Note: the PDK is modified. The flow below ran on ASAP7 with modified .lib files, in which the cells' delays, pin capacitances and power were randomly rescaled. The results are therefore not those of the original ASAP7. The other PDK files (.lef, .gds, wire RC) are unchanged.

**src/rtl/sad_pkg.sv**
```systemverilog
// Shared defaults and FSM state encoding for the SAD block-matching scanner.
package sad_pkg;

  localparam int SAD_FRAME_DIM = 16;
  localparam int SAD_WIN_DIM   = 4;
  localparam int SAD_PIX_W     = 8;
  localparam int SAD_AW        = 16;

  typedef enum logic [2:0] {
    IDLE    = 3'd0,
    FETCH   = 3'd1,
    DRAIN   = 3'd2,
    COMPARE = 3'd3,
    DONE    = 3'd4
  } sad_state_t;

endpackage

```
**src/rtl/sad_absdiff_acc.sv**
```systemverilog
// Absolute-difference accumulator: adds |a-b| (zero-extended) each enabled cycle.
module sad_absdiff_acc #(
  parameter int PIX_W = 8
) (
  input  logic             i_clk,
  input  logic             i_rst_n,
  input  logic             i_en,
  input  logic             i_clr,
  input  logic [PIX_W-1:0] i_a,
  input  logic [PIX_W-1:0] i_b,
  output logic [31:0]      o_acc
);

  logic [PIX_W-1:0] w_diff;
  logic [31:0]      r_acc;

  assign w_diff = (i_a >= i_b) ? (i_a - i_b) : (i_b - i_a);
  assign o_acc  = r_acc;

  // Clear wins over accumulate so a new candidate always starts from zero.
  always_ff @(posedge i_clk or negedge i_rst_n) begin
    if (!i_rst_n) begin
      r_acc <= 32'd0;
    end else if (i_clr) begin
      r_acc <= 32'd0;
    end else if (i_en) begin
      r_acc <= r_acc + 32'(w_diff);
    end
  end

endmodule

```
**src/rtl/sad_scan_ctrl.sv**
```systemverilog
// Full-search SAD scanner: walks every window position in the frame and keeps
// the earliest lowest-SAD candidate.
module sad_scan_ctrl
  import sad_pkg::*;
#(
  parameter int FRAME_DIM = SAD_FRAME_DIM,
  parameter int WIN_DIM   = SAD_WIN_DIM,
  parameter int PIX_W     = SAD_PIX_W,
  parameter int AW        = SAD_AW
) (
  input  logic             Clk,
  input  logic             Reset,
  input  logic             Start,
  output logic [AW-1:0]    FrameAddr,
  input  logic [PIX_W-1:0] FrameData,
  output logic [AW-1:0]    WinAddr,
  input  logic [PIX_W-1:0] WinData,
  output logic             Busy,
  output logic             Done,
  output logic [31:0]      X,
  output logic [31:0]      Y,
  output logic [31:0]      FINALSAD
);

  localparam logic [31:0] LIM   = 32'(FRAME_DIM - WIN_DIM);
  localparam logic [31:0] WLAST = 32'(WIN_DIM - 1);
  localparam logic [31:0] FD    = 32'(FRAME_DIM);
  localparam logic [31:0] WD    = 32'(WIN_DIM);

  sad_state_t r_state;
  logic [31:0] r_x, r_y, r_i, r_j;
  logic [31:0] r_best, r_best_x, r_best_y;
  logic [31:0] r_out_x, r_out_y, r_out_sad;
  logic [AW-1:0] r_frame_addr, r_win_addr;
  logic r_valid, r_busy, r_done;

  logic w_i_wrap, w_off_last, w_x_wrap, w_cand_last, w_clr;
  logic [31:0] w_ni, w_nj, w_nx, w_ny, w_acc;
  logic [AW-1:0] w_fa_fetch, w_wa_fetch, w_fa_cand;

  assign w_i_wrap    = (r_i == WLAST);
  assign w_off_last  = w_i_wrap && (r_j == WLAST);
  assign w_ni        = w_i_wrap ? 32'd0 : r_i + 32'd1;
  assign w_nj        = w_i_wrap ? r_j + 32'd1 : r_j;
  assign w_x_wrap    = (r_x == LIM);
  assign w_cand_last = w_x_wrap && (r_y == LIM);
  assign w_nx        = w_x_wrap ? 32'd0 : r_x + 32'd1;
  assign w_ny        = w_x_wrap ? r_y + 32'd1 : r_y;
  assign w_fa_fetch  = AW'((r_y + w_nj) * FD + (r_x + w_ni));
  assign w_wa_fetch  = AW'(w_nj * WD + w_ni);
  assign w_fa_cand   = AW'(w_ny * FD + w_nx);
  // The accumulator is cleared on scan start and right after each comparison.
  assign w_clr       = (r_state == COMPARE) || ((r_state == IDLE) && Start);

  sad_absdiff_acc #(.PIX_W(PIX_W)) u_acc (
    .i_clk   (Clk),
    .i_rst_n (Reset),
    .i_en    (r_valid),
    .i_clr   (w_clr),
    .i_a     (FrameData),
    .i_b     (WinData),
    .o_acc   (w_acc)
  );

  assign FrameAddr = r_frame_addr;
  assign WinAddr   = r_win_addr;
  assign Busy      = r_busy;
  assign Done      = r_done;
  assign X         = r_out_x;
  assign Y         = r_out_y;
  assign FINALSAD  = r_out_sad;

  // Scan FSM; addresses are registered one step ahead so they are valid in every FETCH cycle.
  always_ff @(posedge Clk or negedge Reset) begin
    if (!Reset) begin
      r_state      <= IDLE;
      r_x          <= 32'd0;
      r_y          <= 32'd0;
      r_i          <= 32'd0;
      r_j          <= 32'd0;
      r_best       <= 32'hFFFF_FFFF;
      r_best_x     <= 32'd0;
      r_best_y     <= 32'd0;
      r_out_x      <= 32'd0;
      r_out_y      <= 32'd0;
      r_out_sad    <= 32'd0;
      r_frame_addr <= '0;
      r_win_addr   <= '0;
      r_valid      <= 1'b0;
      r_busy       <= 1'b0;
      r_done       <= 1'b0;
    end else begin
      r_done  <= 1'b0;
      r_valid <= 1'b0;
      case (r_state)
        IDLE: begin
          if (Start) begin
            r_state  <= FETCH;
            r_x      <= 32'd0;
            r_y      <= 32'd0;
            r_i      <= 32'd0;
            r_j      <= 32'd0;
            r_best   <= 32'hFFFF_FFFF;
            r_best_x <= 32'd0;
            r_best_y <= 32'd0;
            r_busy   <= 1'b1;
          end
        end
        FETCH: begin
          r_valid <= 1'b1;
          if (w_off_last) begin
            r_state      <= DRAIN;
            r_frame_addr <= '0;
            r_win_addr   <= '0;
          end else begin
            r_i          <= w_ni;
            r_j          <= w_nj;
            r_frame_addr <= w_fa_fetch;
            r_win_addr   <= w_wa_fetch;
          end
        end
        DRAIN: r_state <= COMPARE;
        COMPARE: begin
          // Strict less-than keeps the earliest candidate on ties.
          if (w_acc < r_best) begin
            r_best   <= w_acc;
            r_best_x <= r_x;
            r_best_y <= r_y;
          end
          r_i <= 32'd0;
          r_j <= 32'd0;
          if (w_cand_last) begin
            r_state <= DONE;
          end else begin
            r_state      <= FETCH;
            r_x          <= w_nx;
            r_y          <= w_ny;
            r_frame_addr <= w_fa_cand;
            r_win_addr   <= '0;
          end
        end
        DONE: begin
          r_done    <= 1'b1;
          r_busy    <= 1'b0;
          r_out_x   <= r_best_x;
          r_out_y   <= r_best_y;
          r_out_sad <= r_best;
          r_state   <= IDLE;
        end
        default: begin
          r_state <= IDLE;
          r_busy  <= 1'b0;
        end
      endcase
    end
  end

endmodule

```
**config.mk**
```make
export PLATFORM = asap7
export DESIGN_NAME = sad_scan_ctrl
export DESIGN_NICKNAME = d
export VERILOG_FILES = /design/src/rtl/sad_pkg.sv /design/src/rtl/sad_absdiff_acc.sv /design/src/rtl/sad_scan_ctrl.sv
export SDC_FILE = /design/constraint.sdc
export NUM_CORES = 1
export LEC_CHECK = 0
export BUFFER_PORTS_ARGS = -buffer_cell BUFx2_ASAP7_75t_R
export CORE_UTILIZATION = 65
export CORNER = TC
export CTS_CLUSTER_SIZE = 8
export DETAILED_ROUTE_END_ITERATION = 8
export PLACE_DENSITY = 0.93
export SYNTH_ARGS = -nofsm -noshare
export SYNTH_HDL_FRONTEND = slang
export SYNTH_SLANG_ARGS = --single-unit
export TC_NLDM_LIB_FILES = /design/modified/asap7sc7p5t_AO_RVT_TT_nldm_211120.lib /design/modified/asap7sc7p5t_INVBUF_RVT_TT_nldm_220122.lib /design/modified/asap7sc7p5t_OA_RVT_TT_nldm_211120.lib /design/modified/asap7sc7p5t_SIMPLE_RVT_TT_nldm_211120.lib /design/modified/asap7sc7p5t_SEQ_RVT_TT_nldm_220123.lib
```
**constraint.sdc**
```tcl
# times in ps, capacitances in fF
create_clock -name Clk -period 1680 [get_ports Clk]
set_input_delay 168 -clock Clk [delete_from_list [all_inputs] [get_ports Clk]]
set_output_delay 168 -clock Clk [all_outputs]
set_load 2 [all_outputs]
```
**asap7_excerpts/config.mk**
```make
# Excerpt of asap7/config.mk
# The design's config.mk overrides what is set with ?=.
export DONT_USE_CELLS          = *x1p*_ASAP7* *xp*_ASAP7*
export DONT_USE_CELLS          += SDF* ICG*
export IO_PLACER_H             ?= M4
export IO_PLACER_V             ?= M5
export PLACE_DENSITY ?= 0.60
export MIN_ROUTING_LAYER       ?= M2
export MIN_CLK_ROUTING_LAYER   ?= M4
export MAX_ROUTING_LAYER       ?= M7
```
**asap7_excerpts/tech.lef**
```lef
# Excerpt of asap7/lef/asap7_tech_1x_201209.lef
LAYER M1
  TYPE ROUTING ;
  DIRECTION VERTICAL ;
  PITCH 0.036 ;
  WIDTH 0.018 ;
END M1
LAYER M2
  TYPE ROUTING ;
  DIRECTION HORIZONTAL ;
  WIDTH 0.018 ;
  PITCH 0.045 0.036 ;
END M2
LAYER M3
  TYPE ROUTING ;
  DIRECTION VERTICAL ;
  PITCH 0.036 ;
  WIDTH 0.018 ;
END M3
LAYER M4
  TYPE ROUTING ;
  DIRECTION HORIZONTAL ;
  PITCH 0.048 ;
  WIDTH 0.024 ;
END M4
LAYER M5
  TYPE ROUTING ;
  DIRECTION VERTICAL ;
  PITCH 0.048 ;
  WIDTH 0.024 ;
END M5
LAYER M6
  TYPE ROUTING ;
  DIRECTION HORIZONTAL ;
  PITCH 0.064 ;
  WIDTH 0.032 ;
END M6
LAYER M7
  TYPE ROUTING ;
  DIRECTION VERTICAL ;
  PITCH 0.064 ;
  WIDTH 0.032 ;
  TYPE ROUTING ;
  DIRECTION VERTICAL ;
END M7
# Excerpt of asap7/lef/asap7sc7p5t_28_R_1x_220121a.lef
SITE asap7sc7p5t
  CLASS CORE ;
  SIZE 0.054 BY 0.270 ;
END asap7sc7p5t
```
**asap7_excerpts/setRC.tcl**
```tcl
# Excerpt of asap7/setRC.tcl
# Resistance in kohm and capacitance in fF, per um of wire. Final timing uses extracted values instead.
set_layer_rc -layer M2 -resistance 4.62311E-02 -capacitance 1.84542E-01
set_layer_rc -layer M3 -resistance 3.63251E-02 -capacitance 1.53955E-01
set_layer_rc -layer M4 -resistance 2.03083E-02 -capacitance 1.89434E-01
set_layer_rc -layer M5 -resistance 1.93005E-02 -capacitance 1.71593E-01
set_layer_rc -layer M6 -resistance 1.18619E-02 -capacitance 1.76146E-01
set_layer_rc -layer M7 -resistance 1.25311E-02 -capacitance 1.47030E-01
set_wire_rc -signal -resistance 3.23151E-02 -capacitance 1.73323E-01
set_wire_rc -clock -resistance 5.13971E-02 -capacitance 1.44549E-01
```
**asap7_excerpts/modified/cells.lib**
```liberty
/* Modified .lib (not the original ASAP7 values) */
/* An excerpt, not the whole library; the values are the modified ones that the flow read. Cells:
   for some kinds of gate, the type with the most total area after synthesis of run 1. It also
   covers part of the worst setup path after layout of run 1. Delay tables are given for some arcs
   of that path, cut to the rows and columns near its slews and loads. Of an arc's conditions, only
   those that set its delay on the path are kept. Further tables are examples, with their first few
   index points only. Units and nominal conditions, the same in each file, are given once.
   Everything else is left out. */
/* /design/modified/asap7sc7p5t_AO_RVT_TT_nldm_211120.lib (modified) */
library (asap7sc7p5t_AO_RVT_TT_nldm_211120) {
  delay_model : table_lookup;
  capacitive_load_unit (1,ff);
  leakage_power_unit : "1pW";
  time_unit : "1ps";
  voltage_unit : "1V";
  nom_voltage : 0.7;
  lu_table_template (delay_template_7x7_x1) {
    variable_1 : input_net_transition;
    variable_2 : total_output_net_capacitance;
  }
  cell (AO21x1_ASAP7_75t_R) {
    area : 0.08748;
    leakage_power () {
      value : 156.52;
    }
    pin (Y) {
      direction : output;
      function : "(A1 * A2) + (B)";
      timing () {
        related_pin : "A1";
        timing_sense : positive_unate;
        timing_type : combinational;
        cell_rise (delay_template_7x7_x1) {
          index_1 ("5, 10");
          index_2 ("0.72, 1.44");
          values ( \
            "13.6311, 16.3065", \
            "14.5368, 17.211" \
          );
        }
      }
    }
    pin (A1) {
      direction : input;
      capacitance : 0.372537;
      rise_capacitance : 0.372537;
      fall_capacitance : 0.366811;
    }
    pin (A2) {
      direction : input;
      capacitance : 0.381913;
      rise_capacitance : 0.381913;
      fall_capacitance : 0.381639;
    }
    pin (B) {
      direction : input;
      capacitance : 0.382394;
      rise_capacitance : 0.378222;
      fall_capacitance : 0.382394;
    }
  }
}
/* /design/modified/asap7sc7p5t_INVBUF_RVT_TT_nldm_220122.lib (modified) */
library (asap7sc7p5t_INVBUF_RVT_TT_nldm_211120) {
  lu_table_template (delay_template_7x7_x1) {
    variable_1 : input_net_transition;
    variable_2 : total_output_net_capacitance;
  }
  power_lut_template (power_template_7x7_x1) {
    variable_1 : input_transition_time;
    variable_2 : total_output_net_capacitance;
  }
  cell (BUFx2_ASAP7_75t_R) {
    area : 0.0729;
    leakage_power () {
      value : 170.532;
    }
    pin (Y) {
      direction : output;
      function : "A";
      timing () {
        related_pin : "A";
        timing_sense : positive_unate;
        timing_type : combinational;
        cell_rise (delay_template_7x7_x1) {
          index_1 ("5, 10, 20");
          index_2 ("1.44, 2.88");
          values ( \
            "14.7396, 17.6254", \
            "16.2869, 19.112", \
            "19.0986, 21.9429" \
          );
        }
      }
      internal_power () {
        related_pin : "A";
        rise_power (power_template_7x7_x1) {
          index_1 ("5, 10, 20");
          index_2 ("1.44, 2.88");
          values ( \
            "0.156414, 0.163894", \
            "0.153133, 0.159992", \
            "0.146305, 0.150683" \
          );
        }
      }
    }
    pin (A) {
      direction : input;
      capacitance : 0.486194;
      rise_capacitance : 0.486194;
      fall_capacitance : 0.486149;
    }
  }
  cell (INVx1_ASAP7_75t_R) {
    area : 0.04374;
    leakage_power () {
      value : 61.3906;
    }
    pin (Y) {
      direction : output;
      function : "!A";
      timing () {
        related_pin : "A";
        timing_sense : negative_unate;
        timing_type : combinational;
        cell_fall (delay_template_7x7_x1) {
          index_1 ("40, 80");
          index_2 ("0.72, 1.44");
          values ( \
            "16.7189, 22.4565", \
            "21.8705, 29.8846" \
          );
        }
      }
    }
    pin (A) {
      direction : input;
      capacitance : 0.551736;
      rise_capacitance : 0.551736;
      fall_capacitance : 0.551486;
    }
  }
}
/* /design/modified/asap7sc7p5t_OA_RVT_TT_nldm_211120.lib (modified) */
library (asap7sc7p5t_OA_RVT_TT_nldm_211120) {
  lu_table_template (delay_template_7x7_x1) {
    variable_1 : input_net_transition;
    variable_2 : total_output_net_capacitance;
  }
  cell (OA211x2_ASAP7_75t_R) {
    area : 0.11664;
    pin (Y) {
      direction : output;
      function : "(A1 * B * C) + (A2 * B * C)";
      timing () {
        related_pin : "A1";
        timing_sense : positive_unate;
        timing_type : combinational;
        cell_fall (delay_template_7x7_x1) {
          index_1 ("5, 10");
          index_2 ("1.44, 2.88");
          values ( \
            "42.7866, 48.1348", \
            "44.42, 49.7281" \
          );
        }
      }
    }
    pin (A1) {
      direction : input;
      capacitance : 0.351426;
      rise_capacitance : 0.347849;
      fall_capacitance : 0.351426;
    }
    pin (A2) {
      direction : input;
      capacitance : 0.372174;
      rise_capacitance : 0.371989;
      fall_capacitance : 0.372174;
    }
    pin (B) {
      direction : input;
      capacitance : 0.283545;
      rise_capacitance : 0.283545;
      fall_capacitance : 0.279035;
    }
    pin (C) {
      direction : input;
      capacitance : 0.291207;
      rise_capacitance : 0.291207;
      fall_capacitance : 0.285016;
    }
  }
  cell (OAI21x1_ASAP7_75t_R) {
    area : 0.11664;
    leakage_power () {
      value : 267.562;
    }
    pin (Y) {
      direction : output;
      function : "(!A1 * !A2) + (!B)";
    }
    pin (A1) {
      direction : input;
      capacitance : 0.800928;
      rise_capacitance : 0.800928;
      fall_capacitance : 0.789876;
    }
    pin (A2) {
      direction : input;
      capacitance : 0.685798;
      rise_capacitance : 0.685798;
      fall_capacitance : 0.685744;
    }
    pin (B) {
      direction : input;
      capacitance : 0.900497;
      rise_capacitance : 0.898956;
      fall_capacitance : 0.900497;
    }
  }
}
/* /design/modified/asap7sc7p5t_SIMPLE_RVT_TT_nldm_211120.lib (modified) */
library (asap7sc7p5t_SIMPLE_RVT_TT_nldm_211120) {
  lu_table_template (delay_template_7x7_x1) {
    variable_1 : input_net_transition;
    variable_2 : total_output_net_capacitance;
  }
  power_lut_template (power_template_7x7_x1) {
    variable_1 : input_transition_time;
    variable_2 : total_output_net_capacitance;
  }
  cell (AND3x1_ASAP7_75t_R) {
    area : 0.08748;
    leakage_power () {
      value : 146.102;
    }
    pin (Y) {
      direction : output;
      function : "(A * B * C)";
    }
    pin (A) {
      direction : input;
      capacitance : 0.436419;
      rise_capacitance : 0.435935;
      fall_capacitance : 0.436419;
    }
    pin (B) {
      direction : input;
      capacitance : 0.409231;
      rise_capacitance : 0.409231;
      fall_capacitance : 0.400415;
    }
    pin (C) {
      direction : input;
      capacitance : 0.408695;
      rise_capacitance : 0.408695;
      fall_capacitance : 0.399065;
    }
  }
  cell (AND5x1_ASAP7_75t_R) {
    area : 0.11664;
    pin (Y) {
      direction : output;
      function : "(A * B * C * D * E)";
      timing () {
        related_pin : "E";
        timing_sense : positive_unate;
        timing_type : combinational;
        cell_rise (delay_template_7x7_x1) {
          index_1 ("5, 10, 20, 40");
          index_2 ("5.76, 11.52");
          values ( \
            "47.9044, 66.5089", \
            "48.6774, 67.2761", \
            "49.9346, 68.5272", \
            "51.9513, 70.5585" \
          );
        }
      }
    }
    pin (A) {
      direction : input;
      capacitance : 0.381436;
      rise_capacitance : 0.380022;
      fall_capacitance : 0.381436;
    }
    pin (B) {
      direction : input;
      capacitance : 0.34607;
      rise_capacitance : 0.34607;
      fall_capacitance : 0.338165;
    }
    pin (C) {
      direction : input;
      capacitance : 0.345383;
      rise_capacitance : 0.345383;
      fall_capacitance : 0.336616;
    }
    pin (D) {
      direction : input;
      capacitance : 0.346448;
      rise_capacitance : 0.346448;
      fall_capacitance : 0.336898;
    }
    pin (E) {
      direction : input;
      capacitance : 0.373718;
      rise_capacitance : 0.373718;
      fall_capacitance : 0.363425;
    }
  }
  cell (MAJx2_ASAP7_75t_R) {
    area : 0.13122;
    leakage_power () {
      value : 212.372;
    }
    pin (Y) {
      direction : output;
      function : "(A * B) + (A * C) + (B * C)";
      timing () {
        related_pin : "B";
        timing_sense : positive_unate;
        timing_type : combinational;
        when : "(A * !C)";
        cell_fall (delay_template_7x7_x1) {
          index_1 ("20, 40");
          index_2 ("1.44, 2.88, 5.76");
          values ( \
            "39.7935, 44.0937, 51.1515", \
            "47.4562, 51.7149, 58.7644" \
          );
        }
      }
    }
    pin (A) {
      direction : input;
      capacitance : 0.519928;
      rise_capacitance : 0.519611;
      fall_capacitance : 0.519928;
    }
    pin (B) {
      direction : input;
      capacitance : 0.981108;
      rise_capacitance : 0.97333;
      fall_capacitance : 0.981108;
    }
    pin (C) {
      direction : input;
      capacitance : 0.834339;
      rise_capacitance : 0.834339;
      fall_capacitance : 0.833615;
    }
  }
  cell (NAND2x1_ASAP7_75t_R) {
    area : 0.08748;
    leakage_power () {
      value : 138.678;
    }
    pin (Y) {
      direction : output;
      function : "(!A) + (!B)";
      timing () {
        related_pin : "A";
        timing_sense : negative_unate;
        timing_type : combinational;
        cell_rise (delay_template_7x7_x1) {
          index_1 ("5, 10, 20");
          index_2 ("0.72, 1.44, 2.88");
          values ( \
            "11.5186, 14.8088, 21.2263", \
            "13.4227, 16.8209, 23.217", \
            "17.4833, 20.8175, 27.2928" \
          );
        }
      }
    }
    pin (A) {
      direction : input;
      capacitance : 0.752539;
      rise_capacitance : 0.752539;
      fall_capacitance : 0.725018;
    }
    pin (B) {
      direction : input;
      capacitance : 0.752652;
      rise_capacitance : 0.751521;
      fall_capacitance : 0.752652;
    }
  }
  cell (NOR2x1_ASAP7_75t_R) {
    area : 0.08748;
    leakage_power () {
      value : 107.502;
    }
    pin (Y) {
      direction : output;
      function : "(!A * !B)";
    }
    pin (A) {
      direction : input;
      capacitance : 0.771047;
      rise_capacitance : 0.742082;
      fall_capacitance : 0.771047;
    }
    pin (B) {
      direction : input;
      capacitance : 0.783229;
      rise_capacitance : 0.783229;
      fall_capacitance : 0.781327;
    }
  }
  cell (NOR3x1_ASAP7_75t_R) {
    area : 0.16038;
    pin (Y) {
      direction : output;
      function : "(!A * !B * !C)";
      timing () {
        related_pin : "B";
        timing_sense : negative_unate;
        timing_type : combinational;
        cell_rise (delay_template_7x7_x1) {
          index_1 ("20, 40");
          index_2 ("0.72, 1.44, 2.88");
          values ( \
            "20.795, 25.1048, 33.0295", \
            "25.1111, 30.3155, 39.5709" \
          );
        }
      }
    }
    pin (A) {
      direction : input;
      capacitance : 1.0132;
      rise_capacitance : 1.0132;
      fall_capacitance : 1.01083;
    }
    pin (B) {
      direction : input;
      capacitance : 0.984222;
      rise_capacitance : 0.944767;
      fall_capacitance : 0.984222;
    }
    pin (C) {
      direction : input;
      capacitance : 0.951104;
      rise_capacitance : 0.907483;
      fall_capacitance : 0.951104;
    }
  }
  cell (OR3x1_ASAP7_75t_R) {
    area : 0.08748;
    leakage_power () {
      value : 131.386;
    }
    pin (Y) {
      direction : output;
      function : "(A) + (B) + (C)";
    }
    pin (A) {
      direction : input;
      capacitance : 0.597424;
      rise_capacitance : 0.597424;
      fall_capacitance : 0.595306;
    }
    pin (B) {
      direction : input;
      capacitance : 0.558593;
      rise_capacitance : 0.54716;
      fall_capacitance : 0.558593;
    }
    pin (C) {
      direction : input;
      capacitance : 0.558881;
      rise_capacitance : 0.546383;
      fall_capacitance : 0.558881;
    }
  }
  cell (OR4x1_ASAP7_75t_R) {
    area : 0.10206;
    pin (Y) {
      direction : output;
      function : "(A) + (B) + (C) + (D)";
      timing () {
        related_pin : "A";
        timing_sense : positive_unate;
        timing_type : combinational;
        cell_fall (delay_template_7x7_x1) {
          index_1 ("5, 10, 20, 40");
          index_2 ("1.44, 2.88");
          values ( \
            "34.0498, 40.2994", \
            "34.7834, 41.0635", \
            "37.0056, 43.2608", \
            "42.4241, 48.6304" \
          );
        }
      }
    }
    pin (A) {
      direction : input;
      capacitance : 0.602137;
      rise_capacitance : 0.602137;
      fall_capacitance : 0.598423;
    }
    pin (B) {
      direction : input;
      capacitance : 0.557374;
      rise_capacitance : 0.546485;
      fall_capacitance : 0.557374;
    }
    pin (C) {
      direction : input;
      capacitance : 0.553255;
      rise_capacitance : 0.542399;
      fall_capacitance : 0.553255;
    }
    pin (D) {
      direction : input;
      capacitance : 0.572904;
      rise_capacitance : 0.56034;
      fall_capacitance : 0.572904;
    }
  }
  cell (TIEHIx1_ASAP7_75t_R) {
    area : 0.04374;
    leakage_power () {
      value : 1.34155;
    }
    pin (H) {
      direction : output;
      function : "1";
    }
  }
  cell (XNOR2x2_ASAP7_75t_R) {
    area : 0.16038;
    leakage_power () {
      value : 253.095;
    }
    pin (Y) {
      direction : output;
      function : "(A * B) + (!A * !B)";
      timing () {
        related_pin : "A";
        timing_sense : negative_unate;
        timing_type : combinational;
        when : "!B";
        cell_fall (delay_template_7x7_x1) {
          index_1 ("10, 20, 40");
          index_2 ("1.44, 2.88, 5.76");
          values ( \
            "42.8741, 47.2676, 54.4334", \
            "46.6324, 51.0074, 58.1802", \
            "52.2724, 56.6532, 63.8351" \
          );
        }
      }
      internal_power () {
        related_pin : "B";
        when : "!A";
        rise_power (power_template_7x7_x1) {
          index_1 ("5, 10");
          index_2 ("1.44, 2.88, 5.76");
          values ( \
            "0.279124, 0.283592, 0.287982", \
            "0.276867, 0.28115, 0.285379" \
          );
        }
      }
    }
    pin (A) {
      direction : input;
      capacitance : 0.807304;
      rise_capacitance : 0.803766;
      fall_capacitance : 0.807304;
    }
    pin (B) {
      direction : input;
      capacitance : 0.780489;
      rise_capacitance : 0.780489;
      fall_capacitance : 0.693689;
    }
  }
}
/* /design/modified/asap7sc7p5t_SEQ_RVT_TT_nldm_220123.lib (modified) */
library (asap7sc7p5t_SEQ_RVT_TT_nldm_220123) {
  lu_table_template (delay_template_7x7) {
    variable_1 : input_net_transition;
    variable_2 : total_output_net_capacitance;
  }
  power_lut_template (passive_power_template_7x1) {
    variable_1 : input_transition_time;
  }
  cell (DFFASRHQNx1_ASAP7_75t_R) {
    area : 0.37908;
    leakage_power () {
      value : 285.669;
    }
    pin (QN) {
      direction : output;
      function : "IQN";
      timing () {
        related_pin : "CLK";
        timing_sense : non_unate;
        timing_type : rising_edge;
        cell_fall (delay_template_7x7) {
          index_1 ("5, 10, 20");
          index_2 ("2.88, 5.76, 11.52, 23.04");
          values ( \
            "84.6923, 101.613, 128.848, 177.707", \
            "86.8712, 103.792, 131.032, 179.886", \
            "91.1058, 108.03, 135.272, 184.128" \
          );
        }
      }
    }
    pin (CLK) {
      direction : input;
      capacitance : 0.379577;
      rise_capacitance : 0.379577;
      fall_capacitance : 0.378099;
      internal_power () {
        when : "(!D * !RESETN * !SETN * !QN)";
        rise_power (passive_power_template_7x1) {
          index_1 ("5, 10");
          values ( \
            "0.19759, 0.19544" \
          );
        }
      }
    }
    pin (D) {
      direction : input;
      capacitance : 0.460577;
      rise_capacitance : 0.460577;
      fall_capacitance : 0.458179;
    }
    pin (RESETN) {
      direction : input;
      capacitance : 0.606628;
      rise_capacitance : 0.606628;
      fall_capacitance : 0.604606;
    }
    pin (SETN) {
      direction : input;
      capacitance : 0.885149;
      rise_capacitance : 0.883337;
      fall_capacitance : 0.885149;
    }
    ff (IQN,IQNN) {
      clear : "!SETN";
      clocked_on : "CLK";
      next_state : "!D";
      preset : "!RESETN";
    }
  }
}
```
The following results are with the modified .lib, not the original.
After elaboration in Yosys (flattened, before gate mapping):

Cells that the tools add are included.

* bits in registers: 390
* bits in latches: 0
* memory bits (writable): 0
* ROM bits: 0
* word-level logic and storage cells: 101
* memories: 0

* $add $sub $neg: 12
* multiply operators: 0
* div/mod/pow operators: 0
* order comparisons: 2
* eq/ne operators: 14
* shift operators: 0
* mux-type cells: 37
* bitwise operators: 1
* reduce and logical (&&, ||, !) cells: 17

Operators by type and width (number)
* 32-bit 2-to-1 mux: 15
* 32-bit one-hot mux with 2 select lines: 5
* 32-bit one-hot mux with 3 select lines: 2
* 32-bit by 1-bit adder with 32-bit output (second input constant): 4
* 16-bit adder: 4
* 32-bit by 2-bit equality test with 1-bit output (second input constant): 2
* 32-bit by 4-bit equality test with 1-bit output (second input constant): 2
* 16-bit 2-to-1 mux: 4
* 16-bit one-hot mux with 2 select lines: 2
* 32-bit by 8-bit adder with 32-bit output: 1
* 32-bit < comparator: 1
* 8-bit subtractor: 2
* 12-bit adder: 1
* 3-bit one-hot mux with 4 select lines: 1
* 2-bit != test (second input constant): 5
* 3-bit 2-to-1 mux: 3
* 3-bit AND reduction: 3
* 8-bit greater-or-equal comparator: 1
* 8-bit 2-to-1 mux: 1
* 3-bit by 2-bit equality test with 1-bit output (second input constant): 2
* 2-bit AND reduction: 3
* 2-bit nonzero test: 3
* 4-bit AND reduction: 1
* 3-bit by 1-bit equality test with 1-bit output (second input constant): 1
* other kinds (10): 14

Logic depth before layout (Yosys ltp):

Gate-level depths: netlist of run 1.

* depth after elaboration: 6
* gate-level depth with buffers: 26
* depth with buffers taken out: 25

Hierarchy:

From an unflattened synthesis of run 1, not the netlist that was laid out.

* cell total of the unflattened synthesis: 2701
* area total of the unflattened synthesis: 368.699 um^2

By module, submodules not included
* sad_scan_ctrl: instances 1, cells an instance 2293, area an instance 318.558 um^2
* sad_absdiff_acc: instances 1, cells an instance 408, area an instance 50.141 um^2

Worst setup path before layout of run 1:

OpenSTA, ideal clock, no wires.

* path kind: flip-flop to flip-flop
* start point: register r_i[0]
* end point: register r_frame_addr[15] (netlist: FrameAddr[15])
* setup time: 23.4 ps
* data arrival time: 929.0 ps
* required time: 1656.6 ps
* slack: 727.5 ps
* stages on the path, launching flop included: 26
* path buffers: 1
* period minus slack after synthesis: 952.5 ps
* cell sequence: DFFASRHQNx1 > BUFx2 > NOR2x1 > AND3x1 > AND5x1 > XNOR2x2 > FAx1 > INVx1 > MAJx2 > OA21x2 > MAJx2 > MAJx2 > MAJx2 > MAJx2 > MAJx2 > MAJx2 > XNOR2x2 > FAx1 > XOR2x2 > XNOR2x2 > XNOR2x2 > AND3x1 > OA211x2 > OR4x1 > NOR3x1 > OR3x1

* word-level cells in the longest chain between the ends: 6
* elaborated cells between the ends (all ways): 10

RTL lines
* start, declared: RTL line sad_scan_ctrl.sv:31 `logic [31:0] r_x, r_y, r_i, r_j;`
* start signal, assigned: RTL line sad_scan_ctrl.sv:116 `r_i <= w_ni;`
* 32-bit by 1-bit adder with 32-bit output / 32-bit by 2-bit equality test with 1-bit output (equally long branches): RTL line sad_scan_ctrl.sv:43, sad_scan_ctrl.sv:41
* 32-bit 2-to-1 mux, on equally long branches: RTL line sad_scan_ctrl.sv:43, sad_scan_ctrl.sv:44
* 16-bit adder / 12-bit adder (equally long branches): RTL line sad_scan_ctrl.sv:49 `assign w_fa_fetch = AW'((r_y + w_nj) * FD + (r_x + w_ni));`
* 16-bit adder: RTL line sad_scan_ctrl.sv:49
* 16-bit 2-to-1 mux (*): RTL line sad_scan_ctrl.sv:111 `if (w_off_last) begin`
* 16-bit one-hot mux with 2 select lines (*): RTL line sad_scan_ctrl.sv:95 `case (r_state)`
* end signal, assigned: RTL line sad_scan_ctrl.sv:118 `r_frame_addr <= w_fa_fetch;`
* end signal, assigned: RTL line sad_scan_ctrl.sv:138 `r_frame_addr <= w_fa_cand;`
* end, declared: RTL line sad_scan_ctrl.sv:34 `logic [AW-1:0] r_frame_addr, r_win_addr;`

Mark *: on every way between the ends. The rest lies on a longest branch, timed or not.
A chain may end at the register's enable or synchronous reset.

Final worst setup path of run 1:

Ends and elaborated chain as after synthesis.

Use of the excerpt's cells after synthesis of run 1:

Instances and area
* DFFASRHQNx1: number 390, area 147.841 um^2
* BUFx2: number 366, area 26.681 um^2
* XNOR2x2: number 136, area 21.812 um^2
* OAI21x1: number 138, area 16.096 um^2
* NAND2x1: number 181, area 15.834 um^2
* OR3x1: number 159, area 13.909 um^2
* INVx1: number 264, area 11.547 um^2
* AND3x1: number 118, area 10.323 um^2
* MAJx2: number 52, area 6.823 um^2
* AO21x1: number 66, area 5.774 um^2
* OA211x2: number 38, area 4.432 um^2
* NOR2x1: number 36, area 3.149 um^2
* OR4x1: number 27, area 2.756 um^2
* AND5x1: number 21, area 2.449 um^2
* NOR3x1: number 2, area 0.321 um^2
* TIEHIx1: number 1, area 0.044 um^2
* types not in the excerpt (22): number 581, area 69.182 um^2
* all cells: number 2576, area 358.974 um^2

Worst setup path after layout of run 1, arc by arc:

Extracted parasitics: loads include the wires, and delays are computed at the effective capacitance, not at the whole load.

* path kind: flip-flop to flip-flop
* launch clock arrival: 83.4 ps

Arc by arc
* DFFASRHQNx1: arc CLK -> QN, edges rise -> fall, input wire delay 0.0 ps, input transition 8.6 ps, fanout 12, load capacitance 8.44 fF, cell delay 115.3 ps, output arrival 198.7 ps
* NOR2x1: arc A -> Y, edges fall -> rise, input wire delay 1.0 ps, input transition 97.2 ps, fanout 7, load capacitance 4.83 fF, cell delay 63.4 ps, output arrival 263.1 ps
* AND3x1: arc A -> Y, edges rise -> rise, input wire delay 0.6 ps, input transition 83.9 ps, fanout 3, load capacitance 1.53 fF, cell delay 33.3 ps, output arrival 297.0 ps
* AND5x1: arc E -> Y, edges rise -> rise, input wire delay 0.1 ps, input transition 16.7 ps, fanout 5, load capacitance 3.87 fF, cell delay 43.2 ps, output arrival 340.3 ps
* XNOR2x2: arc B -> Y, edges rise -> fall, input wire delay 0.6 ps, input transition 34.9 ps, fanout 3, load capacitance 4.44 fF, cell delay 58.0 ps, output arrival 398.8 ps
* FAx1: arc B -> CON, edges fall -> rise, input wire delay 0.3 ps, input transition 27.9 ps, fanout 2, load capacitance 1.52 fF, cell delay 41.4 ps, output arrival 440.5 ps
* INVx1: arc A -> Y, edges rise -> fall, input wire delay 0.1 ps, input transition 70.7 ps, fanout 1, load capacitance 1.13 fF, cell delay 24.9 ps, output arrival 465.5 ps
* MAJx2: arc B -> Y, edges fall -> fall, input wire delay 0.1 ps, input transition 28.4 ps, fanout 1, load capacitance 0.82 fF, cell delay 41.2 ps, output arrival 506.7 ps
* OA21x2: arc A1 -> Y, edges fall -> fall, input wire delay 0.1 ps, input transition 16.9 ps, fanout 2, load capacitance 1.83 fF, cell delay 37.5 ps, output arrival 544.3 ps
* MAJx2: arc C -> Y, edges fall -> fall, input wire delay 0.2 ps, input transition 17.2 ps, fanout 1, load capacitance 0.95 fF, cell delay 35.8 ps, output arrival 580.3 ps
* MAJx2: arc C -> Y, edges fall -> fall, input wire delay 0.1 ps, input transition 16.7 ps, fanout 2, load capacitance 1.79 fF, cell delay 38.1 ps, output arrival 618.4 ps
* MAJx2: arc C -> Y, edges fall -> fall, input wire delay 0.1 ps, input transition 20.0 ps, fanout 1, load capacitance 1.09 fF, cell delay 37.1 ps, output arrival 655.7 ps
* MAJx2: arc C -> Y, edges fall -> fall, input wire delay 0.1 ps, input transition 16.0 ps, fanout 2, load capacitance 2.37 fF, cell delay 39.5 ps, output arrival 695.3 ps
* MAJx2: arc B -> Y, edges fall -> fall, input wire delay 0.4 ps, input transition 22.9 ps, fanout 1, load capacitance 1.10 fF, cell delay 39.9 ps, output arrival 735.6 ps
* MAJx2: arc C -> Y, edges fall -> fall, input wire delay 0.1 ps, input transition 16.9 ps, fanout 1, load capacitance 1.10 fF, cell delay 36.1 ps, output arrival 771.8 ps
* XNOR2x2: arc A -> Y, edges fall -> rise, input wire delay 0.1 ps, input transition 17.9 ps, fanout 1, load capacitance 1.36 fF, cell delay 38.8 ps, output arrival 810.7 ps
* FAx1: arc CI -> CON, edges rise -> fall, input wire delay 0.1 ps, input transition 14.6 ps, fanout 1, load capacitance 0.93 fF, cell delay 22.3 ps, output arrival 833.1 ps
* XOR2x2: arc A -> Y, edges fall -> rise, input wire delay 0.1 ps, input transition 36.3 ps, fanout 1, load capacitance 0.98 fF, cell delay 48.5 ps, output arrival 881.7 ps
* XNOR2x2: arc A -> Y, edges rise -> fall, input wire delay 0.1 ps, input transition 13.5 ps, fanout 1, load capacitance 0.86 fF, cell delay 42.4 ps, output arrival 924.2 ps
* XNOR2x2: arc B -> Y, edges fall -> fall, input wire delay 0.1 ps, input transition 11.9 ps, fanout 6, load capacitance 3.47 fF, cell delay 39.4 ps, output arrival 963.6 ps
* AND3x1: arc C -> Y, edges fall -> fall, input wire delay 0.3 ps, input transition 23.5 ps, fanout 1, load capacitance 0.75 fF, cell delay 17.0 ps, output arrival 980.9 ps
* OA211x2: arc A1 -> Y, edges fall -> fall, input wire delay 0.1 ps, input transition 7.2 ps, fanout 1, load capacitance 0.90 fF, cell delay 41.5 ps, output arrival 1022.5 ps
* OR4x1: arc A -> Y, edges fall -> fall, input wire delay 0.1 ps, input transition 18.1 ps, fanout 2, load capacitance 1.85 fF, cell delay 38.3 ps, output arrival 1060.9 ps
* NOR3x1: arc B -> Y, edges fall -> rise, input wire delay 0.2 ps, input transition 21.3 ps, fanout 1, load capacitance 0.66 fF, cell delay 20.7 ps, output arrival 1081.8 ps
* OR3x1: arc B -> Y, edges rise -> rise, input wire delay 0.1 ps, input transition 40.2 ps, fanout 1, load capacitance 0.53 fF, cell delay 20.8 ps, output arrival 1102.7 ps

* data arrival time: 1102.7 ps
* required time: 1735.7 ps
* slack: 633.0 ps

The following results are with the modified .lib, not the original.
==> flow_summary.yaml, run 1 <==
status:
  status: "finished, final reports clean"
clock_network:
  clk_path_buf_depth: 3
  clock_latency_ps: 86
  cts_setup_buffers: 0
  clockRootBuffer: "BUFx8"
  holdBufCountCts: 0
  cts_resized: 0
  cts_htree_levels: 2
  cts_buffers: 54
  cts.sinks: 390
  cts_tree: "done"
  clkTransAtPathRegs_ps: 9
route:
  postRouteWirelength_mm: 6.97
  first_pass_iters: 4
  num_vias: 24000
  wl_per_cell_um: 2.33
  m2_length_mm: 2.19
  via_per_inst: 8.04
  route.m4.wl_um: 941
  drcViolationCount: 0
  drtIter0Drc: 599
  ant_nets: 0
  dr_wl_m3_mm: 3.65
logic_synthesis:
  avgSynthCellArea_sq_um: 0.139
  synth_area_sq_um: 359
  syn_inst: 2576
  yosysWarnings: 1
  ys_async_sr_fraction_pct: 100
  ys.flop_type: "DFFASRHQNx1"
  ys_ff_latch: 390
  synth_cell_types: 38
  synth_seq_area_share_pct: 41.2
global_route:
  grtUsagem3_pct: 27.5
  track_usage_pct: 12.8
  grt_first_pass_wirelength_mm: 11.1
  top_usage_layer: "M2"
  grt_use_m2_pct: 29.7
  use_m4_pct: 3.09
  grt_start_max_net_pins: 156
  grt_pass1_vias: 21700
  grt-ovfl-total: 0
timing:
  hold_slack_ps: 64.8
  hold_viol: 0
  tightest_slew_ps: 303
  rsz0062_at_grt: "no"
  worst_slack_ps: 633
  maxSlewViolCount: 0
  finalSetupTns_ps: 0
  maxSlewHeadroom_pct: 5.32
  final.min_clock_period_ps: 1047
  fin_worst_skew_ps: 10.2
  clock.fmax_ghz: 0.955
  setup_viol: 0
  finalCritPeriodShare_pct: 62.3
place:
  place_ws_ps: 654
  dp_hpwl_mm: 4.95
  port_buffers: 148
  placed_cell_area_sq_um: 366
  gp_congestion: 0.604
worst_setup_path:
  rr_worst_depth: 24
  ff2ff_setup_slack_ps: 633
  cp.required_ps: 1736
  crit_path_max_fanout: 12
  crit_start: "r_i[0]"
  path_class: "flop to flop"
  critPathCapture: "FrameAddr[15]"
  worst_setup_path_end_kind: "flop"
  startpoint_type: "flop"
  arrival_ps: 1103
  reg2reg_to: "FrameAddr[15]"
  regToRegStartpoint: "r_i[0]"
floorplanning:
  die_height_um: 25.5
  ios: 149
  core_sq_um: 544
  dieWidth_um: 25.5
  start_util_pct: 66.0
  rows: 86
  die_area_sq_um: 650
cells_and_area:
  design_area_sq_um: 385
  multi_input_area_sq_um: 173
  regArea_sq_um: 148
  diodes: 0
  final_cell_mix: "DFFASRHQNx1 (390), TIEHIx1 (390), INVx1 (264)"
  drive_above_1_share_pct: 28.7
  syn2layout_area_growth_pct: 7.14
  nFillCells: 2396
  fin_nets: 2851
power:
  power_density_nw_per_um2: 1320
  ir_worst_vdd_v: 0.000945
  power.leakage_nw: 447
run:
  cap_violations: 0
min_path:
  holdCritPathClass: "flop to flop"
==> critical path, stage by stage, from the launching register on <==
cell and delay (ps):
DFFASRHQNx1 115, NOR2x1 63, AND3x1 33, AND5x1 43
XNOR2x2 58, FAx1 41, INVx1 25, MAJx2 41
OA21x2 37, MAJx2 36, MAJx2 38, MAJx2 37
MAJx2 39, MAJx2 40, MAJx2 36, XNOR2x2 39
FAx1 22, XOR2x2 48, XNOR2x2 42, XNOR2x2 39
AND3x1 17, OA211x2 41, OR4x1 38, NOR3x1 21
OR3x1 21
==> synthesized netlist by cell type (36+ instances only) <==
| cell type | count | share of area, % |
|---|---|---|
| OAI21x1 | 138 | 4.5 |
| XNOR2x2 | 136 | 6.1 |
| AND4x1 | 51 | 1.4 |
| AOI21x1 | 38 | 1.2 |
| DFFASRHQNx1 | 390 | 41 |
| BUFx2 | 366 | 7.4 |
| OR3x1 | 159 | 3.9 |
| INVx1 | 264 | 3.2 |
| OA211x2 | 38 | 1.2 |
| OA21x2 | 138 | 3.9 |
| AO21x1 | 66 | 1.6 |
| AND3x1 | 118 | 2.9 |
| NOR2x1 | 36 | 0.88 |
| XOR2x2 | 49 | 2.2 |
| AND2x2 | 74 | 1.8 |
| MAJx2 | 52 | 1.9 |
| NAND2x1 | 181 | 4.4 |
| OR2x2 | 70 | 1.7 |
==> how the worst min path moves through the flow <==
stage | startpoint | to | depth (start not counted)
2_1_floorplan | FrameAddr[1] | FrameAddr[1] | 1
3_3_place_gp | FrameAddr[1] | FrameAddr[1] | 1
3_5_place_dp | FrameAddr[1] | FrameAddr[1] | 1
4_1_cts | FrameAddr[1] | FrameAddr[1] | 1
5_1_grt | FrameAddr[1] | FrameAddr[1] | 1
6_report | FrameAddr[1] | FrameAddr[1] | 1
==> area by class of cell <==
class	instances	area share, %
Inverter	264	3.00
Timing Repair Buffer	158	3.17
Clock buffer	55	4.36
Multi-Input combinational cell	1555	45.0
Tie cell	390	4.44
Clock inverter	3	0.341
Tap cell	172	1.30
Sequential cell	390	38.4
==> power breakdown <==
group | internal [W] | switching, W
sequential | 0.000141 | 0.00000807
combinational | 0.0000248 | 0.0000345
clock | 0.000191 | 0.000107
total | 0.000357 | 0.000149
==> stage by stage <==
stage,total power [W],cells,util (%)
2_1_floorplan,0.000205,2965,-
3_3_place_gp,0.000207,2928,67.3
3_5_place_dp,0.000209,2928,67.3
4_1_cts,0.000506,2986,70.6
5_1_grt,0.000522,2987,70.7
6_report,0.000507,2987,70.7
==> kinds of logic after synthesis <==
group / Yosys count / synth area share, %
AND/OR/NAND/NOR: 764 / 19.4
flip-flops: 390 / 41.2
adder cells (fa/ha/maj): 71 / 2.98
buffers and inverters: 630 / 10.6
AO/OA/AOI/OAI: 535 / 17.5
XOR/XNOR: 185 / 8.27
other: 1 / 0.0122
==> routing by layer <==
layer | share of wire [%] | vias up
M1 | - | 8494
M2 | 31 | 13300
M3 | 52 | 2008
M4 | 13 | 225
M5 | 2.7 | 2
M6 | 0.043 | 0
M7 | 0 | -
(Power assumes the default switching activity.)
==> run 2: changes to the inputs <==
--- a/config.mk
+++ b/config.mk
@@ -6,11 +6,11 @@
 export NUM_CORES = 1
 export LEC_CHECK = 0
 export BUFFER_PORTS_ARGS = -buffer_cell BUFx2_ASAP7_75t_R
-export CORE_UTILIZATION = 65
+export CORE_UTILIZATION = 62
 export CORNER = TC
 export CTS_CLUSTER_SIZE = 8
 export DETAILED_ROUTE_END_ITERATION = 8
-export PLACE_DENSITY = 0.93
+export PLACE_DENSITY = 0.9
 export SYNTH_ARGS = -nofsm -noshare
 export SYNTH_HDL_FRONTEND = slang
 export SYNTH_SLANG_ARGS = --single-unit
==> constraint.sdc (replaced) <==
# times in ps, capacitances in fF
create_clock -name Clk -period 1089 [get_ports Clk]
set_input_delay 108.9 -clock Clk [delete_from_list [all_inputs] [get_ports Clk]]
set_output_delay 108.9 -clock Clk [all_outputs]
set_load 2 [all_outputs]
The following results are with the modified .lib, not the original.
==> run 2 against run 1 <==
Compared with the run above:
- global-route usage is 0.63 points lower
- routed wire length down 0.23%
- first-iteration DRC count is 11% higher
- largest power group unchanged
- die area rose by 4.5%
- combinational power rose by 52%
- sequential share of layout area about the same
- clock power up 54%
- sequential cell count unchanged
- utilization is 3.3 points lower
- largest cell class unchanged
- final area is essentially flat
- sequential power up 55%
==> flow_summary.yaml, run 2 (synthesis results as in run 1) <==
clock_network:
  clk_path_buf_depth: 3
  cts_resized: 0
  clkTransAtPathRegs_ps: 9
  clockRootBuffer: "BUFx8"
  cts_buffers: 54
  holdBufCountCts: 0
  cts_htree_levels: 2
  cts_setup_buffers: 0
  clock_latency_ps: 86
  cts.sinks: 390
  cts_tree: "done"
worst_setup_path:
  slowest_delay_ps: 103
  arrival_ps: 1093
  cp.required_ps: 1146
  cpMaxStageDelayCell: "DFFASRHQNx1"
  cp.depth: 25
  worst_setup_path_end_kind: "flop"
  startpoint_type: "flop"
  crit_path_max_fanout: 10
  cp_top_family: "adder cells"
  rr_worst_depth: 25
  path_class: "flop to flop"
  crit_top_cell: "MAJx2"
  cp.buffers_inverters: 1
cells_and_area:
  nFillCells: 2542
  fin_nets: 2852
  syn2layout_area_growth_pct: 7.11
  final_util_pct: 67.3
  regArea_sq_um: 148
  multi_input_area_sq_um: 173
  final_cell_mix: "DFFASRHQNx1 (390), TIEHIx1 (390), INVx1 (264)"
  design_area_sq_um: 385
  diodes: 0
  drive_above_1_share_pct: 28.7
global_route:
  use_m4_pct: 3.32
  grt_start_max_net_pins: 159
  grt_first_pass_wirelength_mm: 11.0
  grt-ovfl-total: 0
  grt_use_m2_pct: 28.0
  track_usage_pct: 12.2
  grtUsagem3_pct: 25.7
  grt_pass1_vias: 21700
  top_usage_layer: "M2"
power:
  combPwrFrac_pct: 11.7
  clockPowerShare_pct: 58.8
  power.switching_w: 0.000230
  power.leakage_nw: 447
  ir_worst_vdd_v: 0.00147
  internal-power_w: 0.000550
  swShare_pct: 29.5
  seq_power_share_pct: 29.6
  power_density_nw_per_um2: 2030
timing:
  rsz0062_at_grt: "no"
  tightest_slew_ps: 285
  clock.fmax_ghz: 0.966
  hold_viol: 0
  maxSlewViolCount: 0
  final.min_clock_period_ps: 1035
  hold_slack_ps: 22.2
  fin_worst_skew_ps: 10.9
  maxSlewHeadroom_pct: 10.8
  finalSetupTns_ps: 0
  finalCritPeriodShare_pct: 95.1
  setup_viol: 0
place:
  gp_congestion: 0.600
  placed_cell_area_sq_um: 366
  dp_hpwl_mm: 5.00
  port_buffers: 148
route:
  drtIter0Drc: 666
  ant_nets: 0
  wl_per_cell_um: 2.33
  first_pass_iters: 4
  via_per_inst: 8.00
  num_vias: 23900
  postRouteWirelength_mm: 6.96
  drcViolationCount: 0
floorplanning:
  dieWidth_um: 26.1
  ios: 149
  start_util_pct: 62.9
  die_area_sq_um: 679
  rows: 88
  core_sq_um: 571
  die_height_um: 26.1
run:
  cap_violations: 0
min_path:
  holdCritPathClass: "input port to asynchronous set/reset pin"
status:
  status: "finished, final reports clean"
-- run 2: cell types whose count changed in the layout (fill, tap and decap cells not counted), sizes merged --
cell / previous run / this run
BUF: 213 / 214
-- run 2: through the flow --
step | std cells | worst slack [ps] | power [W]
after floorplan | 2965 | 137 | 0.000316
after global placement | 2934 | 88.2 | 0.000320
after detailed placement | 2934 | 74.2 | 0.000323
after CTS | 2992 | 58.6 | 0.000781
after global routing | 2992 | 33.8 | 0.000805
final | 2992 | 53.6 | 0.000781
-- run 2: power groups by stage --
| stage | combinational, W | sequential (W) | clock [W] |
|---|---|---|---|
| floorplan | 0.0000877 | 0.000228 | 0 |
| global placement | 0.0000872 | 0.000233 | 0 |
| detailed placement | 0.0000893 | 0.000234 | 0 |
| CTS | 0.0000897 | 0.000230 | 0.000461 |
| global route | 0.0000961 | 0.000231 | 0.000478 |
| finish | 0.0000910 | 0.000231 | 0.000459 |
-- run 2: cell type report --
| type | instances | area share [%] |
|---|---|---|
| clock inverters | 3 | 0.341 |
| inverters | 264 | 3.00 |
| clock buffers | 55 | 4.36 |
| multi-input cells | 1555 | 45.0 |
| repair buffers | 159 | 3.11 |
| tie cells | 390 | 4.44 |
| flip-flops and latches | 390 | 38.4 |
| well taps | 176 | 1.33 |
-- run 2: worst paths after layout --
check | to | startpoint | slack (ps)
setup / recovery | FrameAddr[15] | r_i[1] | 54
hold / removal | u_acc.o_acc[12] | Reset | 22
setup reg to reg | FrameAddr[15] | r_i[1] | 54
hold reg to reg | FrameAddr[1] | FrameAddr[1] | 66
max in group asynchronous | r_best[28] | Reset | 885
min in group Clk | r_state[0] | Start | 41
-- run 2: worst reg2reg max path: stages, from the launching register on --
cell and delay (ps):
DFFASRHQNx1 103, NOR2x1 65, NAND3x1 22, OR4x1 63, AND2x2 31, OR3x1 31
FAx1 35, INVx1 23, MAJx2 40, OA21x2 37, MAJx2 36, MAJx2 38
MAJx2 37, MAJx2 39, MAJx2 39, MAJx2 36, XNOR2x2 39, FAx1 23
XOR2x2 49, XNOR2x2 43, XNOR2x2 40, AND3x1 17, OA211x2 41, OR4x1 38
NOR3x1 21, OR3x1 21
-- run 2: metal layers --
metal	part of all wire (%)	wire, um
M2	32	2200
M3	51	3560
M4	14	964
M5	3.2	226
M6	0.029	2
M7	0.11	8
